**config.mk**
```make
export PLATFORM = asap7
export DESIGN_NAME = ram_port_arbiter
export DESIGN_NICKNAME = d
export VERILOG_FILES = /design/src/rtl/ram_arb_pkg.sv /design/src/rtl/rr_priority_pick.sv /design/src/rtl/ram_port_arbiter.sv
export SDC_FILE = /design/constraint.sdc
export NUM_CORES = 1
export LEC_CHECK = 0
export BUFFER_PORTS_ARGS = -buffer_cell BUFx2_ASAP7_75t_R
export CORE_MARGIN = 1
export CORE_UTILIZATION = 25
export CORNER = BC
export DETAILED_ROUTE_END_ITERATION = 7
export GPL_TIMING_DRIVEN = 1
export PLACE_DENSITY_LB_ADDON = 0.08
export SLEW_MARGIN = 20
export SYNTH_ARGS = -nofsm -noshare
export SYNTH_HDL_FRONTEND = slang
export SYNTH_SLANG_ARGS = --single-unit
```
**constraint.sdc**
```tcl
# times in ps, capacitances in fF
create_clock -name clk -period 220 [get_ports clk]
set_input_delay 33 -clock clk [delete_from_list [all_inputs] [get_ports clk]]
set_output_delay 33 -clock clk [all_outputs]
set_load 1 [all_outputs]
```
**src/rtl/ram_arb_pkg.sv**
```systemverilog
// Shared types and constants for the RAM port arbiter.
// The lock feature of ram_port_arbiter is enabled by defining RAM_ARB_LOCK_EN.
package ram_arb_pkg;

  localparam int RAM_ADDR_W       = 11;
  localparam int RAM_DATA_W       = 8;
  localparam int RAM_ARB_MAX_LOCK = 4;
  localparam int RAM_ARB_ID_W     = 3;  // enough for up to 8 requesters
  localparam int RAM_ARB_LOCK_W   = 3;

  typedef enum logic {
    IDLE  = 1'b0,
    ISSUE = 1'b1
  } arb_state_t;

  typedef struct packed {
    logic [RAM_ARB_ID_W-1:0] id;
    logic                    we;
    logic [RAM_ADDR_W-1:0]   addr;
    logic [RAM_DATA_W-1:0]   data;
  } ram_cmd_t;

endpackage

```
**src/rtl/rr_priority_pick.sv**
```systemverilog
// Combinational round-robin pick: first valid requester at or after ptr_i,
// wrapping modulo N. Returns one-hot grant, encoded index and a found flag.
module rr_priority_pick #(
  parameter int N    = 4,
  parameter int ID_W = 3
) (
  input  logic [N-1:0]    valid_i,
  input  logic [ID_W-1:0] ptr_i,
  output logic [N-1:0]    grant_o,
  output logic [ID_W-1:0] idx_o,
  output logic            any_o
);

  int   slot;
  logic found;

  always_comb begin
    grant_o = '0;
    idx_o   = '0;
    found   = 1'b0;
    slot    = 0;
    // k is the search distance from the pointer; the nearest valid slot wins
    for (int k = 0; k < N; k++) begin
      slot = int'(ptr_i) + k;
      if (slot >= N) slot = slot - N;
      for (int i = 0; i < N; i++) begin
        if (!found && valid_i[i] && (i == slot)) begin
          found      = 1'b1;
          grant_o[i] = 1'b1;
          idx_o      = ID_W'(i);
        end
      end
    end
    any_o = found;
  end

endmodule

```
**src/rtl/ram_port_arbiter.sv**
```systemverilog
// Round-robin arbiter sharing one RAM port among NUM_REQ requesters.
// Optional burst lock (up to RAM_ARB_MAX_LOCK grants) when RAM_ARB_LOCK_EN is defined.
module ram_port_arbiter
  import ram_arb_pkg::*;
#(
  parameter int NUM_REQ = 4,
  parameter int ADDR_W  = RAM_ADDR_W,
  parameter int DATA_W  = RAM_DATA_W
) (
  input  logic                      clk,
  input  logic                      reset,
  input  logic [NUM_REQ-1:0]        req_valid,
  input  logic [NUM_REQ-1:0]        req_we,
  input  logic [NUM_REQ*ADDR_W-1:0] req_addr,
  input  logic [NUM_REQ*DATA_W-1:0] req_wdata,
  input  logic [NUM_REQ-1:0]        req_lock,
  output logic [NUM_REQ-1:0]        req_ready,
  output logic [NUM_REQ-1:0]        rsp_valid,
  output logic [DATA_W-1:0]         rsp_rdata,
  output logic                      ram_wr_en,
  output logic                      ram_rd_en,
  output logic [ADDR_W-1:0]         ram_addr,
  output logic [DATA_W-1:0]         ram_wdata,
  input  logic [DATA_W-1:0]         ram_rd_data
);

  localparam int ID_W = RAM_ARB_ID_W;

  arb_state_t          state_q, state_d;
  ram_cmd_t            cmd_q, cmd_d;
  logic [ID_W-1:0]     rr_ptr_q, rr_ptr_d;
  logic [NUM_REQ-1:0]  rsp_valid_q, rsp_valid_d;
  logic [DATA_W-1:0]   rsp_rdata_q, rsp_rdata_d;

  logic [NUM_REQ-1:0]  pick_grant;
  logic [ID_W-1:0]     pick_idx;
  logic                pick_any;
  logic [ID_W-1:0]     adv_ptr;
  logic                sel_we;
  logic [ADDR_W-1:0]   sel_addr;
  logic [DATA_W-1:0]   sel_wdata;

`ifdef RAM_ARB_LOCK_EN
  logic [RAM_ARB_LOCK_W-1:0] lock_cnt_q, lock_cnt_d, lock_next;
  logic                      sel_lock;
`else
  logic unused_lock;
  assign unused_lock = ^req_lock;
`endif

  rr_priority_pick #(.N(NUM_REQ), .ID_W(ID_W)) u_pick (
    .valid_i (req_valid),
    .ptr_i   (rr_ptr_q),
    .grant_o (pick_grant),
    .idx_o   (pick_idx),
    .any_o   (pick_any)
  );

  assign adv_ptr = (pick_idx == ID_W'(NUM_REQ - 1)) ? '0 : pick_idx + ID_W'(1);

  // Only the winner's fields are muxed in, selected by the one-hot grant
  always_comb begin
    sel_we    = 1'b0;
    sel_addr  = '0;
    sel_wdata = '0;
`ifdef RAM_ARB_LOCK_EN
    sel_lock  = 1'b0;
`endif
    for (int i = 0; i < NUM_REQ; i++) begin
      if (pick_grant[i]) begin
        sel_we    = req_we[i];
        sel_addr  = req_addr[i*ADDR_W +: ADDR_W];
        sel_wdata = req_wdata[i*DATA_W +: DATA_W];
`ifdef RAM_ARB_LOCK_EN
        sel_lock  = req_lock[i];
`endif
      end
    end
  end

  always_comb begin
    state_d     = state_q;
    cmd_d       = cmd_q;
    rr_ptr_d    = rr_ptr_q;
    rsp_valid_d = '0;
    rsp_rdata_d = '0;
    req_ready   = '0;
    ram_wr_en   = 1'b0;
    ram_rd_en   = 1'b0;
    ram_addr    = '0;
    ram_wdata   = '0;
`ifdef RAM_ARB_LOCK_EN
    lock_cnt_d  = lock_cnt_q;
    lock_next   = '0;
`endif
    case (state_q)
      IDLE: begin
        req_ready = pick_grant;
        if (pick_any) begin
          cmd_d.id   = pick_idx;
          cmd_d.we   = sel_we;
          cmd_d.addr = RAM_ADDR_W'(sel_addr);
          cmd_d.data = RAM_DATA_W'(sel_wdata);
          state_d    = ISSUE;
`ifdef RAM_ARB_LOCK_EN
          // A run continues only while the same requester keeps winning with lock set
          if (sel_lock) begin
            lock_next = (pick_idx == rr_ptr_q && lock_cnt_q != '0)
                        ? lock_cnt_q + RAM_ARB_LOCK_W'(1) : RAM_ARB_LOCK_W'(1);
            if (lock_next >= RAM_ARB_LOCK_W'(RAM_ARB_MAX_LOCK)) begin
              rr_ptr_d   = adv_ptr;
              lock_cnt_d = '0;
            end else begin
              rr_ptr_d   = pick_idx;
              lock_cnt_d = lock_next;
            end
          end else begin
            rr_ptr_d   = adv_ptr;
            lock_cnt_d = '0;
          end
`else
          rr_ptr_d = adv_ptr;
`endif
        end
      end
      ISSUE: begin
        ram_wr_en   = cmd_q.we;
        ram_rd_en   = !cmd_q.we;
        ram_addr    = ADDR_W'(cmd_q.addr);
        ram_wdata   = DATA_W'(cmd_q.data);
        rsp_valid_d = NUM_REQ'(1) << cmd_q.id;
        rsp_rdata_d = cmd_q.we ? '0 : ram_rd_data;
        state_d     = IDLE;
      end
      default: state_d = IDLE;
    endcase
  end

  always_ff @(posedge clk) begin
    if (reset) begin
      state_q     <= IDLE;
      cmd_q       <= '0;
      rr_ptr_q    <= '0;
      rsp_valid_q <= '0;
      rsp_rdata_q <= '0;
`ifdef RAM_ARB_LOCK_EN
      lock_cnt_q  <= '0;
`endif
    end else begin
      state_q     <= state_d;
      cmd_q       <= cmd_d;
      rr_ptr_q    <= rr_ptr_d;
      rsp_valid_q <= rsp_valid_d;
      rsp_rdata_q <= rsp_rdata_d;
`ifdef RAM_ARB_LOCK_EN
      lock_cnt_q  <= lock_cnt_d;
`endif
    end
  end

  assign rsp_valid = rsp_valid_q;
  assign rsp_rdata = rsp_rdata_q;

endmodule

```
**asap7_excerpts/config.mk**
```make
# Excerpt of asap7/config.mk
# A value set with ?= is a default, which the design's own settings replace.
export DONT_USE_CELLS          = *x1p*_ASAP7* *xp*_ASAP7*
export DONT_USE_CELLS          += SDF* ICG*
export MIN_ROUTING_LAYER       ?= M2
export MIN_CLK_ROUTING_LAYER   ?= M4
export MAX_ROUTING_LAYER       ?= M7
```
**asap7_excerpts/tech.lef**
```lef
# Excerpt of asap7/lef/asap7_tech_1x_201209.lef
LAYER M2
  TYPE ROUTING ;
  DIRECTION HORIZONTAL ;
  WIDTH 0.018 ;
  PITCH 0.045 0.036 ;
END M2
LAYER M3
  TYPE ROUTING ;
  DIRECTION VERTICAL ;
  PITCH 0.036 ;
  WIDTH 0.018 ;
END M3
LAYER M4
  TYPE ROUTING ;
  DIRECTION HORIZONTAL ;
  PITCH 0.048 ;
  WIDTH 0.024 ;
END M4
LAYER M5
  TYPE ROUTING ;
  DIRECTION VERTICAL ;
  PITCH 0.048 ;
  WIDTH 0.024 ;
END M5
LAYER M6
  TYPE ROUTING ;
  DIRECTION HORIZONTAL ;
  PITCH 0.064 ;
  WIDTH 0.032 ;
END M6
LAYER M7
  TYPE ROUTING ;
  DIRECTION VERTICAL ;
  PITCH 0.064 ;
  WIDTH 0.032 ;
  TYPE ROUTING ;
  DIRECTION VERTICAL ;
END M7
# Excerpt of asap7/lef/asap7sc7p5t_28_R_1x_220121a.lef
SITE asap7sc7p5t
  CLASS CORE ;
  SIZE 0.054 BY 0.270 ;
END asap7sc7p5t
```
**asap7_excerpts/setRC.tcl**
```tcl
# Excerpt of asap7/setRC.tcl
# kohm/um and fF/um, for estimates until the routed wires are extracted.
set_layer_rc -layer M2 -resistance 4.62311E-02 -capacitance 1.84542E-01
set_layer_rc -layer M3 -resistance 3.63251E-02 -capacitance 1.53955E-01
set_layer_rc -layer M4 -resistance 2.03083E-02 -capacitance 1.89434E-01
set_layer_rc -layer M5 -resistance 1.93005E-02 -capacitance 1.71593E-01
set_layer_rc -layer M6 -resistance 1.18619E-02 -capacitance 1.76146E-01
set_layer_rc -layer M7 -resistance 1.25311E-02 -capacitance 1.47030E-01
set_wire_rc -signal -resistance 3.23151E-02 -capacitance 1.73323E-01
set_wire_rc -clock -resistance 5.13971E-02 -capacitance 1.44549E-01
```
**asap7_excerpts/cells.lib**
```liberty
/* An excerpt, not the whole library; the values are those that the flow read. It holds, for a
   selection of cell families, the type with the most total area after synthesis (run 1). It also
   covers part of the worst setup path after synthesis (run 1). Delay tables are given for some arcs
   of that path, cut to the rows and columns near its slews and loads. Of an arc's conditions, only
   those that set its delay on the path are kept. All files have the units and conditions of the
   first. Other cells, attributes and tables are omitted. */
/* asap7/lib/NLDM/asap7sc7p5t_AO_RVT_FF_nldm_211120.lib.gz */
library (asap7sc7p5t_AO_RVT_FF_nldm_211120) {
  delay_model : table_lookup;
  capacitive_load_unit (1,ff);
  leakage_power_unit : "1pW";
  time_unit : "1ps";
  voltage_unit : "1V";
  nom_temperature : 0;
  nom_voltage : 0.77;
  operating_conditions (PVT_0P77V_0C) {
    process : 1;
    temperature : 0;
    voltage : 0.77;
  }
  lu_table_template (delay_template_7x7_x1) {
    variable_1 : input_net_transition;
    variable_2 : total_output_net_capacitance;
  }
  cell (AO21x1_ASAP7_75t_R) {
    area : 0.08748;
    pin (Y) {
      direction : output;
      function : "(A1 * A2) + (B)";
      timing () {
        related_pin : "A1";
        timing_sense : positive_unate;
        timing_type : combinational;
        cell_fall (delay_template_7x7_x1) {
          index_1 ("5, 10, 20");
          index_2 ("0.72, 1.44");
          values ( \
            "14.2571, 16.4411", \
            "15.7496, 17.9323", \
            "18.6259, 20.8265" \
          );
        }
      }
    }
    pin (A1) {
      direction : input;
      capacitance : 0.620008;
      rise_capacitance : 0.620008;
      fall_capacitance : 0.611597;
    }
    pin (A2) {
      direction : input;
      capacitance : 0.634173;
      rise_capacitance : 0.634173;
      fall_capacitance : 0.634001;
    }
    pin (B) {
      direction : input;
      capacitance : 0.634463;
      rise_capacitance : 0.626818;
      fall_capacitance : 0.634463;
    }
  }
  cell (AO222x2_ASAP7_75t_R) {
    area : 0.17496;
    leakage_power () {
      value : 140.366;
    }
    pin (Y) {
      direction : output;
      function : "(A1 * A2) + (B1 * B2) + (C1 * C2)";
      timing () {
        related_pin : "C1";
        timing_sense : positive_unate;
        timing_type : combinational;
        when : "(A1 * !A2 * B1 * !B2 * C2)";
        cell_fall (delay_template_7x7_x1) {
          index_1 ("5, 10");
          index_2 ("1.44, 2.88");
          values ( \
            "28.2151, 31.3238", \
            "29.3268, 32.4228" \
          );
        }
      }
    }
    pin (A1) {
      direction : input;
      capacitance : 0.612009;
      rise_capacitance : 0.604263;
      fall_capacitance : 0.612009;
    }
    pin (A2) {
      direction : input;
      capacitance : 0.577875;
      rise_capacitance : 0.577875;
      fall_capacitance : 0.577731;
    }
    pin (B1) {
      direction : input;
      capacitance : 0.608173;
      rise_capacitance : 0.601094;
      fall_capacitance : 0.608173;
    }
    pin (B2) {
      direction : input;
      capacitance : 0.561761;
      rise_capacitance : 0.561761;
      fall_capacitance : 0.56087;
    }
    pin (C1) {
      direction : input;
      capacitance : 0.652363;
      rise_capacitance : 0.652363;
      fall_capacitance : 0.652259;
    }
    pin (C2) {
      direction : input;
      capacitance : 0.609353;
      rise_capacitance : 0.609353;
      fall_capacitance : 0.602179;
    }
  }
  cell (AO32x2_ASAP7_75t_R) {
    area : 0.13122;
    pin (Y) {
      direction : output;
      function : "(A1 * A2 * A3) + (B1 * B2)";
      timing () {
        related_pin : "B2";
        timing_sense : positive_unate;
        timing_type : combinational;
        when : "(A1 * A2 * !A3 * B1)";
        cell_fall (delay_template_7x7_x1) {
          index_1 ("5, 10");
          index_2 ("2.88, 5.76, 11.52");
          values ( \
            "28.8798, 33.5221, 41.2724", \
            "30.3003, 34.9351, 42.7277" \
          );
        }
      }
    }
    pin (A1) {
      direction : input;
      capacitance : 0.561922;
      rise_capacitance : 0.557314;
      fall_capacitance : 0.561922;
    }
    pin (A2) {
      direction : input;
      capacitance : 0.469544;
      rise_capacitance : 0.469544;
      fall_capacitance : 0.466521;
    }
    pin (A3) {
      direction : input;
      capacitance : 0.517215;
      rise_capacitance : 0.517215;
      fall_capacitance : 0.513595;
    }
    pin (B1) {
      direction : input;
      capacitance : 0.487359;
      rise_capacitance : 0.487359;
      fall_capacitance : 0.487201;
    }
    pin (B2) {
      direction : input;
      capacitance : 0.443631;
      rise_capacitance : 0.443631;
      fall_capacitance : 0.438858;
    }
  }
}
/* asap7/lib/NLDM/asap7sc7p5t_INVBUF_RVT_FF_nldm_220122.lib.gz */
library (asap7sc7p5t_INVBUF_RVT_FF_nldm_211120) {
  lu_table_template (delay_template_7x7_x1) {
    variable_1 : input_net_transition;
    variable_2 : total_output_net_capacitance;
  }
  cell (BUFx6f_ASAP7_75t_R) {
    area : 0.1458;
    pin (Y) {
      direction : output;
      function : "A";
      timing () {
        related_pin : "A";
        timing_sense : positive_unate;
        timing_type : combinational;
        cell_fall (delay_template_7x7_x1) {
          index_1 ("10, 20, 40");
          index_2 ("5.76, 11.52");
          values ( \
            "14.9841, 17.745", \
            "18.0847, 20.795", \
            "22.59, 25.426" \
          );
        }
      }
    }
    pin (A) {
      direction : input;
      capacitance : 1.33316;
      rise_capacitance : 1.33316;
      fall_capacitance : 1.32962;
    }
  }
  cell (INVx1_ASAP7_75t_R) {
    area : 0.04374;
    pin (Y) {
      direction : output;
      function : "!A";
      timing () {
        related_pin : "A";
        timing_sense : negative_unate;
        timing_type : combinational;
        cell_fall (delay_template_7x7_x1) {
          index_1 ("20, 40");
          index_2 ("0.72, 1.44");
          values ( \
            "7.4414, 10.1602", \
            "9.35102, 13.0167" \
          );
        }
      }
    }
    pin (A) {
      direction : input;
      capacitance : 0.683716;
      rise_capacitance : 0.683678;
      fall_capacitance : 0.683716;
    }
  }
}
/* asap7/lib/NLDM/asap7sc7p5t_OA_RVT_FF_nldm_211120.lib.gz */
library (asap7sc7p5t_OA_RVT_FF_nldm_211120) {
  lu_table_template (delay_template_7x7_x1) {
    variable_1 : input_net_transition;
    variable_2 : total_output_net_capacitance;
  }
  cell (OA211x2_ASAP7_75t_R) {
    area : 0.11664;
    leakage_power () {
      value : 109.87;
    }
    pin (Y) {
      direction : output;
      function : "(A1 * B * C) + (A2 * B * C)";
      timing () {
        related_pin : "A1";
        timing_sense : positive_unate;
        timing_type : combinational;
        cell_fall (delay_template_7x7_x1) {
          index_1 ("5, 10, 20");
          index_2 ("1.44, 2.88, 5.76");
          values ( \
            "22.3442, 25.1284, 29.6738", \
            "23.382, 26.1797, 30.7215", \
            "25.5373, 28.3181, 32.8476" \
          );
        }
      }
    }
    pin (A1) {
      direction : input;
      capacitance : 0.541166;
      rise_capacitance : 0.536639;
      fall_capacitance : 0.541166;
    }
    pin (A2) {
      direction : input;
      capacitance : 0.570419;
      rise_capacitance : 0.570067;
      fall_capacitance : 0.570419;
    }
    pin (B) {
      direction : input;
      capacitance : 0.437017;
      rise_capacitance : 0.437017;
      fall_capacitance : 0.430291;
    }
    pin (C) {
      direction : input;
      capacitance : 0.447261;
      rise_capacitance : 0.447261;
      fall_capacitance : 0.439142;
    }
  }
}
/* asap7/lib/NLDM/asap7sc7p5t_SEQ_RVT_FF_nldm_220123.lib */
library (asap7sc7p5t_SEQ_RVT_FF_nldm_220123) {
  lu_table_template (delay_template_7x7) {
    variable_1 : input_net_transition;
    variable_2 : total_output_net_capacitance;
  }
  cell (DFFHQNx1_ASAP7_75t_R) {
    area : 0.2916;
    leakage_power () {
      value : 150.698;
    }
    pin (QN) {
      direction : output;
      function : "IQN";
      timing () {
        related_pin : "CLK";
        timing_sense : non_unate;
        timing_type : rising_edge;
        cell_rise (delay_template_7x7) {
          index_1 ("5, 10, 20");
          index_2 ("2.88, 5.76");
          values ( \
            "42.5329, 51.6495", \
            "44.0722, 53.2093", \
            "46.6707, 55.7888" \
          );
        }
      }
    }
    pin (CLK) {
      direction : input;
      capacitance : 0.52201;
      rise_capacitance : 0.517449;
      fall_capacitance : 0.52201;
    }
    pin (D) {
      direction : input;
      capacitance : 0.62135;
      rise_capacitance : 0.62135;
      fall_capacitance : 0.619256;
    }
    ff (IQN,IQNN) {
      clocked_on : "CLK";
      next_state : "!D";
    }
  }
}
```
# [Use of the excerpt's cells after synthesis (run 1)]
[synth_cell_usage] cell="DFFHQNx1" n=37 total_area_um2=10.789
[synth_cell_usage] cell="AO222x2" n=20 total_area_um2=3.499
[synth_cell_usage] cell="OA211x2" n=20 total_area_um2=2.333
[synth_cell_usage] cell="AO21x1" n=25 total_area_um2=2.187
[synth_cell_usage] cell="INVx1" n=21 total_area_um2=0.919
[synth_cell_usage] cell="BUFx6f" n=4 total_area_um2=0.583
[synth_cell_usage] cell="AO32x2" n=1 total_area_um2=0.131
[synth_cell_usage] cell="other types (18)" n=97 total_area_um2=8.792
[synth_cell_usage] cell="total" n=225 total_area_um2=29.233

# [Worst setup path after synthesis (run 1), arc by arc]
# OpenSTA, ideal clock, no wires.
[synth_path_start] kind="register -> register" launch_clk_at_ps=0.0
[synth_arcs] cell="DFFHQNx1" pins="CLK->QN" edges="rise->rise" input_transition_ps=0.0 load_fF=4.59 cell_delay_ps=46.4 t_out_ps=46.4
[synth_arcs] cell="INVx1" pins="A->Y" edges="rise->fall" input_transition_ps=35.4 load_fF=1.23 cell_delay_ps=11.4 t_out_ps=57.7
[synth_arcs] cell="AO21x1" pins="A1->Y" edges="fall->fall" input_transition_ps=14.0 load_fF=0.44 cell_delay_ps=16.0 t_out_ps=73.8
[synth_arcs] cell="AO32x2" pins="B2->Y" edges="fall->fall" input_transition_ps=6.0 load_fF=3.96 cell_delay_ps=30.9 t_out_ps=104.7
[synth_arcs] cell="BUFx6f" pins="A->Y" edges="fall->fall" input_transition_ps=16.8 load_fF=6.52 cell_delay_ps=17.4 t_out_ps=122.1
[synth_arcs] cell="AO222x2" pins="C1->Y" edges="fall->fall" input_transition_ps=9.2 load_fF=0.54 cell_delay_ps=27.2 t_out_ps=149.3
[synth_arcs] cell="OA211x2" pins="A1->Y" edges="fall->fall" input_transition_ps=8.9 load_fF=0.62 cell_delay_ps=21.6 t_out_ps=170.9
[synth_capture] t_arrival_ps=170.9 t_required_ps=209.9 path_slack_ps=39.0

==> results.yml, run 1 <==
timing:
  skew_ps: 2.72
  post-route-period-util_pct: 98.7
  final.setup.worst_slack_ps: 2.86
  fin_crit_ps: 217
  worstMarginPinSlew_ps: 109
  max_freq_mhz: 4610
  rsz0062_at_grt: "yes"
  slew_viol_final: 0
  setup_viol: 0
  hold_viol_final: 0
  slew_headroom_pct: 66.0
setup_path:
  reg2reg_slack_ps: 23
  critPathLaunchType: "flip-flop"
  required_ps: 187
  reg2reg_from: "rr_ptr_q[1]"
  r2r-end: "cmd_q[14]"
  ff2ff_path_depth: 5
  path_class: "reg -> out"
  cp.arrival_ps: 184
  cp_max_fo: 3
  cp-end-kind: "output port"
finish:
  finalNetCount: 466
  syn_to_final_growth_pct: 46.2
  final_cell_mix: "BUFx2 (139), DFFHQNx1 (36), AO21x1 (25), INVx1 (21), NOR2x1 (21)"
  final_common_cell: "BUFx2"
  design_area_um2: 42.7
  drive_gt1_share_pct: 59.6
  diodes: 0
pwr:
  power_density_nw_per_um2: 17900
  ir_drop_mv: 5.78
  total_power_uw: 765
  leakage_uw: 0.0252
placed_design:
  pre_cts_ws_ps: 16.4
  placed_area_um2: 40.1
  place_congestion: 0.538
  portBuffers: 130
  dpl.hpwl_um: 655
synthesis:
  yosysSeqAreaShare_pct: 36.9
  syn_avg_cell_area_um2: 0.130
  ys_types: 25
  synth_cells: 225
  syn-cell-area_um2: 29.2
  ys_warn_count: 1
  synth_seq_cells: 37
  syn_nets: 323
grt:
  grt_max_degree: 25
  track_usage_pct: 6.70
  grt_pass1_vias: 2805
  grt-ovfl-total: 0
  grt_pass1_wl_um: 1380
die:
  die_w_um: 12.8
  pin_count: 135
  dieArea_um2: 164
  core_area_um2: 113
  initial_utilization_pct: 25.8
  fp-row-count: 39
  dieHeight_um: 12.8
hold_path:
  min_to: "rr_ptr_q[0]"
  holdPathStages: 3
  worstHoldStart: "reset"
  hold_class: "in -> reg"
routing:
  wirelength_um: 925
  wl_per_cell_um: 2.07
  via_per_inst: 6.34
  ant_nets: 0
  drt_iter0_markers: 49
  via_count: 2835
  drc: 0
  drtPass1Iterations: 3
clock_network:
  clock_latency_ps: 42
  clock-sinks: 37
  clockBufferDepth: 2
  cts_tree: "done"
  cts-root-buf: "BUFx4"
  htreeDepth: 2
  cts-buffers-inserted: 5
  clk_pin_slew_ps: 18
status:
  status: "finished clean"
flow_run:
  maxCapViolations: 0
[synth_stat cells, drive strengths merged]
cell     n  area, um2
AO21    25       2.19
INV     21      0.919
NOR2    22       1.98
OA21     3      0.306
AOI21    2      0.233
OR4      1      0.102
AO22     1      0.131
OR2      1     0.0875
AND3    14       1.22
OA211   20       2.33
AO222   20       3.50
AOI221   1      0.204
OAI21    3      0.350
NAND2   21       1.90
BUF     21       1.85
AND2     7      0.612
AO32     2      0.248
OR3      3      0.277
DFFHQN  37       10.8
[sequential cells by signal, indices dropped and copies added (netlist names)]
signal / count
cmd_q: 22
rsp_rdata: 8
rsp_valid: 4
rr_ptr_q: 2
state_q: 1
[what timing repair did]
item,in CTS,in global routing
pin swaps,1,1
hold endpoints to repair,9,0
gates cloned,2,0
hold buffers,9,0
gates resized for setup,2,0
endpoints found under the setup margin,4,3
setup buffers,3,3
[how the worst max path moves through the flow]
stage,start,to,slack [ps]
final,rr_ptr_q[1],req_ready[2],3
after detailed placement,req_valid[3],cmd_q[12],16
after global placement,req_valid[3],cmd_q[12],17
after CTS,rr_ptr_q[1],req_ready[2],-13
after floorplan,rr_ptr_q[0],cmd_q[10],39
after global routing,rr_ptr_q[1],req_ready[2],-3
[through the flow]
stage               utilization, %  setup TNS [ps]  hold WS (ps)  std cells
global route                  37.8           -4.67          8.89        447
floorplan                        -               0          27.7        225
global placement              35.5               0          43.6        422
finish                        37.8               0          9.39        447
CTS                           37.5           -16.1          8.99        444
detailed placement            35.5               0          42.3        422
[where the power goes]
part | internal (uW) | switching, uW
registers | 287 | 20.9
logic | 136 | 101
clock network | 128 | 91.7
total | 551 | 214
[critical path, stage by stage, from the launching register on]
cell and delay, ps:
DFFHQNx2 46, BUFx3 18, AO21x1 17, AO32x2 30, AND2x4 15, BUFx2 14
[cell type report]
cell class | count | area, um2
fill | 626 | 70.4
multi-input combinational | 148 | 16.0
timing repair buffer | 155 | 11.6
sequential | 37 | 10.8
tap | 78 | 2.27
clock buffer | 7 | 1.06
inverter | 21 | 0.919
clock inverter | 1 | 0.0729
[routing by layer]
metal	track usage, %	vias up	wire, um
M6	0	0	0
M2	14.6	1466	369
M7	0	-	0
M4	2.74	88	79
M3	12.2	172	399
M1	-	1107	-
M5	3.44	2	77
[cell families after synthesis]
kind of cell           Yosys count  share of synthesized area (%)
AO/OA/AOI/OAI                   77                           32.5
AND/OR/NAND/NOR                 69                           21.1
buffers and inverters           42                           9.48
flip-flops                      37                           36.9
No activity file was read; power rests on OpenSTA's default activity.
==> run 2, diff against run 1 <==
ABC_AREA = 1   (was not set)
==> run 2 against run 1 <==
  * The run now ends with setup timing unresolved
  * Power grew to 2.9 times the previous value
  * Synthesized area grew 43%
  * Sequential power increased by 53%
  * Utilization decreased by 0.62 points
  * Flip-flop and latch count unchanged
  * Largest cell class unchanged
  * Sequential share of layout area decreased by 7.5 points
==> results.yml, run 2 <==
finish:
  drive_gt1_share_pct: 45.1
  finalNetCount: 640
  largest-register: "cmd_q"
  largest_register_ffs: 22
  diodes: 0
  stdcell_count: 637
  final_cell_mix: "BUFx2 (136), INVx1 (66), AOI21x1 (64), OAI21x1 (62), BUFx3 (48)"
  syn_to_final_growth_pct: 45.3
  final_common_cell: "BUFx2"
  design_area_um2: 60.8
  fill_cells: 859
synthesis:
  synth_cells: 356
  syn_nets: 454
  synth_area_leaders: "DFFHQNx1 (26%), AOI21x1 (18%), OAI21x1 (17%)"
  ys_types: 28
  syn_avg_cell_area_um2: 0.118
  synthFlopType: "DFFHQNx1"
  ys_warn_count: 1
  synth_seq_cells: 37
  async_reset_ff_share_pct: 0
  syn-cell-area_um2: 41.9
  synth_top_cell_by_area: "DFFHQNx1"
  yosys-top-cells-count: "INVx1 (66), AOI21x1 (64), OAI21x1 (62)"
  synth.most_common_cell: "INVx1"
  synth_top_area_share_pct: 25.8
  yosysSeqAreaShare_pct: 25.8
timing:
  hold_viol_final: 0
  max_freq_mhz: 3020
  worstMarginPinSlew_ps: 107
  post-route-period-util_pct: 150
  slew_viol_final: 0
  slew_headroom_pct: 66.6
  skew_ps: 2.24
  fin_crit_ps: 331
  final.setup.worst_slack_ps: -111
  rsz0062_at_grt: "yes"
  setup_viol: 29
  hold_ws_ps: 3.23
setup_path:
  r2r-end: "rr_ptr_q[0]"
  cp_max_fo: 6
  critPathLaunchType: "flip-flop"
  cp-end-kind: "output port"
  required_ps: 187
  reg2reg_slack_ps: -70
  reg2reg_from: "rr_ptr_q[0]"
  path_class: "reg -> out"
  ff2ff_path_depth: 18
  cp.arrival_ps: 298
flow_run:
  maxCapViolations: 0
clock_network:
  cts_tree: "done"
  clockBufferDepth: 2
  clock-sinks: 37
  cts-buffers-inserted: 5
  clk_pin_slew_ps: 18
  clock_latency_ps: 42
  cts-root-buf: "BUFx4"
  htreeDepth: 2
placed_design:
  placedCellCount: 605
  dpl.hpwl_um: 963
  portBuffers: 130
  place_congestion: 0.523
  placed_area_um2: 56.8
die:
  fp-row-count: 47
  core_area_um2: 164
  dieHeight_um: 14.9
  initial_utilization_pct: 25.6
  pin_count: 135
  dieArea_um2: 223
  die_w_um: 14.9
pwr:
  power_density_nw_per_um2: 36500
  total_power_uw: 2220
  pwr-share-clk_pct: 8.3
  p_sw_share_pct: 46.2
  p_comb_share_pct: 70.4
  leakage_uw: 0.0369
  seqPwrFrac_pct: 21.2
  power.net_switching_uw: 1030
  power.internal_uw: 1190
  ir_drop_mv: 7.32
hold_path:
  holdPathStages: 3
  min_to: "cmd_q[16]"
  worstHoldStart: "req_addr[41]"
  hold_class: "in -> reg"
routing:
  drt_iter0_markers: 27
  wirelength_um: 1160
  ant_nets: 0
  wl_per_cell_um: 1.81
  via_count: 3586
  drc: 0
  via_per_inst: 5.63
  drtPass1Iterations: 2
grt:
  track_usage_pct: 6.51
  grt_pass1_vias: 3680
  grt_max_degree: 22
  grt-ovfl-total: 0
  grt_pass1_wl_um: 1830
status:
  status: "finished with violations"
  violations: "setup timing"
==> run 2: changes by cell type after synthesis, moves of 7 or more <==
cell     before  now
AOI21x1       2   64
OAI21x1       3   62
AO21x1       25    1
AND3x1       14   24
INVx1        21   66
NOR2x1       21   28
OA211x2      20    0
AO222x2      20    0
==> run 2: how the worst max path moves through the flow <==
stage | slack [ps] | end | cells after the start | from
finish | -111 | req_ready[3] | 16 | rr_ptr_q[0]
global route | -129 | req_ready[3] | 16 | rr_ptr_q[0]
CTS | -113 | req_ready[3] | 16 | rr_ptr_q[0]
detailed placement | -72 | cmd_q[8] | 16 | rr_ptr_q[0]
global placement | -69 | cmd_q[8] | 16 | rr_ptr_q[0]
floorplan | -75 | req_ready[3] | 15 | rr_ptr_q[0]
==> run 2: power by group through the flow <==
stage | clock network (uW) | registers, uW | logic, uW
2_1_floorplan | 0 | 467 | 1120
3_3_place_gp | 0 | 482 | 1410
3_5_place_dp | 0 | 483 | 1410
4_1_cts | 190 | 472 | 1530
5_1_grt | 196 | 477 | 1650
6_report | 185 | 471 | 1560
==> run 2: kinds of logic after synthesis <==
group / after synthesis / share of synthesized area (%)
AOI/OAI and AO/OA: 132 / 36.9
and+or+nand+nor: 92 / 22.9
buffers and inverters: 95 / 14.5
DFF: 37 / 25.8
==> run 2: repair_timing <==
| item | in CTS | in global routing |
|---|---|---|
| gates resized for setup | 21 | 7 |
| setup endpoints to repair | 29 | 29 |
| endpoints found under the hold margin | 8 | 0 |
| setup buffers | 8 | 4 |
| gates cloned | 4 | 2 |
| pin swaps | 6 | 5 |
| hold buffers | 8 | 0 |
==> run 2: layout make-up <==
| type | count | area (um2) | area share (%) |
|---|---|---|---|
| timing repair buffer | 201 | 17.0 | 28.0 |
| clock buffer | 6 | 0.744 | 1.22 |
| inverter | 70 | 3.21 | 5.27 |
| sequential | 37 | 10.8 | 17.7 |
| timing repair inverter | 3 | 0.350 | 0.575 |
| multi-input combinational | 224 | 25.8 | 42.5 |
| tap | 94 | 2.74 | 4.51 |
| clock inverter | 2 | 0.146 | 0.240 |
==> run 2: stage by stage <==
stage                     setup WS [ps]  setup TNS [ps]  utilization (%)
after global routing               -129           -2450             37.1
final                              -111           -1988             37.1
after global placement            -69.5           -1867             34.7
after detailed placement          -72.2           -1950             34.7
after floorplan                   -75.4           -1890                -
after CTS                          -113           -1974             36.8
==> run 2: metal layers <==
metal	routed length (um)	vias up	global-route usage [%]	share of wire (%)
M1	-	1514	-	-
M2	449	1808	14.0	39
M3	546	166	12.7	47
M4	51	98	1.19	4.4
M5	109	0	3.96	9.4
M6	0	0	0	0
M7	0	-	0	0
==> run 2: critical path, stage by stage (launching register included) <==
cell and delay (ps):
DFFHQNx1 39, BUFx6f 18, NOR2x2 12, NAND2x2 9, NAND2x2 12, NOR2x2 11, NAND3x2 14, NOR3x2 14
NAND3x2 15, NOR2x2 13, NAND3x2 14, NOR2x2 10, BUFx6f 15, AOI21x1 12, OAI21x1 11, AND2x2 18
BUFx3 13
==> run 3, diff against run 2 <==
SYNTH_HIERARCHICAL = 1   (was not set)
SYNTH_MINIMUM_KEEP_SIZE = 0   (was not set)
==> run 3 against run 2 <==
  * The flow still finishes with violations (setup timing)
  * Setup slack worse by 9.6 ps
  * Global-route usage down 0.071 points
  * Clock skew up 0.81 ps
  * Flip-flop and latch count up 2
  * Count of clock-buffer cells in the layout up 1
  * Wire length up 16%
  * First-iteration DRC count down 3.7%
  * Register-to-register slack worse by 35 ps
  * Largest cell class unchanged
  * Synthesized area up 13%
  * Fmax down 2.8%
==> results.yml, run 3 <==
status:
  status: "finished with violations"
  violations: "setup timing"
clock_network:
  cts-root-buf: "BUFx4"
  clock-sinks: 39
  htreeDepth: 2
  clockBufferDepth: 2
  cts-buffers-inserted: 5
  clk_pin_slew_ps: 21
  clock_latency_ps: 44
  cts_tree: "done"
timing:
  slew_headroom_pct: 71.2
  max_freq_mhz: 2940
  setup_viol: 31
  final.setup.worst_slack_ps: -120
  rsz0062_at_grt: "yes"
  slew_viol_final: 0
  hold_viol_final: 0
  fin_crit_ps: 340
  worstMarginPinSlew_ps: 92.1
  post-route-period-util_pct: 155
  hold_ws_ps: 9.69
  skew_ps: 3.06
placed_design:
  place_congestion: 0.546
  portBuffers: 130
  dpl.hpwl_um: 1050
  placedCellCount: 651
routing:
  wirelength_m2_um: 543
  ant_nets: 0
  via_per_inst: 5.81
  wirelength_um: 1340
  wl_m4_um: 116
  drt_iter0_markers: 26
  wl_m3_um: 602
  wl_per_cell_um: 1.94
  drtPass1Iterations: 4
  drc: 0
  via_count: 4007
die:
  pin_count: 135
  die_w_um: 15.8
  dieArea_um2: 249
  fp-row-count: 50
  core_area_um2: 185
  initial_utilization_pct: 25.6
  dieHeight_um: 15.8
pwr:
  leakage_uw: 0.0452
  power_density_nw_per_um2: 43100
  ir_drop_mv: 8.06
finish:
  final_common_cell: "BUFx2"
  largest-register: "cmd_q"
  finalNetCount: 687
  diodes: 0
  drive_gt1_share_pct: 50.7
  stdcell_count: 690
  final_cell_mix: "BUFx2 (134), AOI21x1 (63), NOR2x1 (59), INVx1 (51), BUFx3 (46)"
  largest_register_ffs: 23
  multi_input_area_um2: 31.3
  fill_cells: 984
  regArea_um2: 11.4
  syn_to_final_growth_pct: 46.1
setup_path:
  crit_family: "simple AND/OR/NAND/NOR gates"
  cp.arrival_ps: 307
  path_common_cell: "NOR2x2"
  crit_buf_inv: 4
  cp_max_fo: 7
  critPathLaunchType: "flip-flop"
  cp_slowest_cell: "DFFHQNx1"
  path_class: "reg -> out"
  cp-end-kind: "output port"
  required_ps: 187
  crit_chain: "INVx1, BUFx6f, NOR2x2, NAND2x2, NAND2x2, NOR2x2, NAND3x2, NOR3x2, NAND3x2, NOR2x2, NAND3x2, NOR2x2, AO21x2, BUFx6f, AND2x2, BUFx3"
  slowest_delay_ps: 39
synthesis:
  synth_seq_cells: 39
  syn_nets: 501
  synth_top_area_share_pct: 24.0
  syn-cell-area_um2: 47.4
  syn_avg_cell_area_um2: 0.118
  yosys-top-cells-count: "NOR2x1 (67), AOI21x1 (63), INVx1 (56)"
  ys_warn_count: 33
  async_reset_ff_share_pct: 0
  synth_top_cell_by_area: "DFFHQNx1"
  ys_types: 31
  yosysSeqAreaShare_pct: 24.0
  synth_area_leaders: "DFFHQNx1 (24%), AOI21x1 (15%), NOR2x1 (12%)"
  synth.most_common_cell: "NOR2x1"
  synth_cells: 403
  synthFlopType: "DFFHQNx1"
grt:
  grt-ovfl-total: 0
  track_usage_pct: 6.44
  grt_max_degree: 26
  grt_pass1_wl_um: 2030
  grt_pass1_vias: 4127
hold_path:
  hold_class: "in -> reg"
flow_run:
  maxCapViolations: 0
-- run 3: cell types whose count changed after synthesis, sizes merged, moves of 9 or more --
cell and change:
BUF +9, INV -11, NAND3 +23, NOR2 +39, OA21 +24, OAI21 -42
-- run 3: logic make-up after synthesis --
family / after synthesis / synth area share, %
AOI/OAI and AO/OA: 115 / 27.3
xor gates and xnor gates: 1 / 0.338
buffers and inverters: 93 / 12.5
DFF: 39 / 24.0
other: 1 / 0.0922
and+or+nand+nor: 154 / 35.8
-- run 3: final timing paths --
path              slack, ps           start  cells past startpoint            to
setup / recovery       -120     rr_ptr_q[0]                     16  req_ready[2]
hold / removal           10  ram_rd_data[3]                      3  rsp_rdata[3]
setup reg to reg       -105     rr_ptr_q[0]                     21     cmd_q[14]
hold reg to reg          41       cmd_q[21]                      1  rsp_valid[1]
-- run 3: timing repair --
action                                 in CTS  in global routing
setup buffers                               8                 10
setup endpoints to repair                  31                 31
hold buffers                                8                  0
endpoints found under the hold margin       8                  0
pin swaps                                  18                 28
cloned                                      6                  3
resized for setup                          33                 38
-- run 3: area by class of cell --
class,instances,share of cell area (%)
clock buffer,7,2.00
tie,1,0.0631
tap,100,4.21
timing repair inverter,3,0.505
sequential,39,16.4
multi-input combinational,270,45.1
timing repair buffer,210,27.3
clock inverter,1,0.168
inverter,59,4.23
-- run 3: layer usage --
layer  up-vias  global-route usage, %  share of wire (%)
M1        1661                      -                  -
M2        2089                   14.4                 41
M3         194                   12.3                 45
M4          63                   2.58                8.7
M5           0                   2.07                5.6
M6           0                      0                  0
M7           -                      0                  0
-- run 3: through the flow --
stage                     total power [uW]  util, %  setup TNS, ps  setup WS (ps)  instance area, um2
after global routing                  3100     37.4          -3369           -134                69.3
after global placement                2390     33.8          -2713          -98.2                62.6
final                                 2990     37.4          -2949           -120                69.3
after detailed placement              2400     33.8          -2759          -99.7                62.6
after CTS                             2840     36.2          -2723           -121                67.1
after floorplan                       2080        -          -2566          -92.7                48.5
-- run 3: worst reg2reg max path: cells and delay by family (launching register included) --
family / cells / stage delay (ps)
buf+inv: 6 / 82
simple gates: 12 / 155
flops: 1 / 39
compound gates: 3 / 35
-- run 3: where the power goes --
part | internal [uW] | total, uW | switching [uW]
combinational | 1030 | 2160 | 1130
clock | 179 | 291 | 111
sequential | 450 | 542 | 91.3
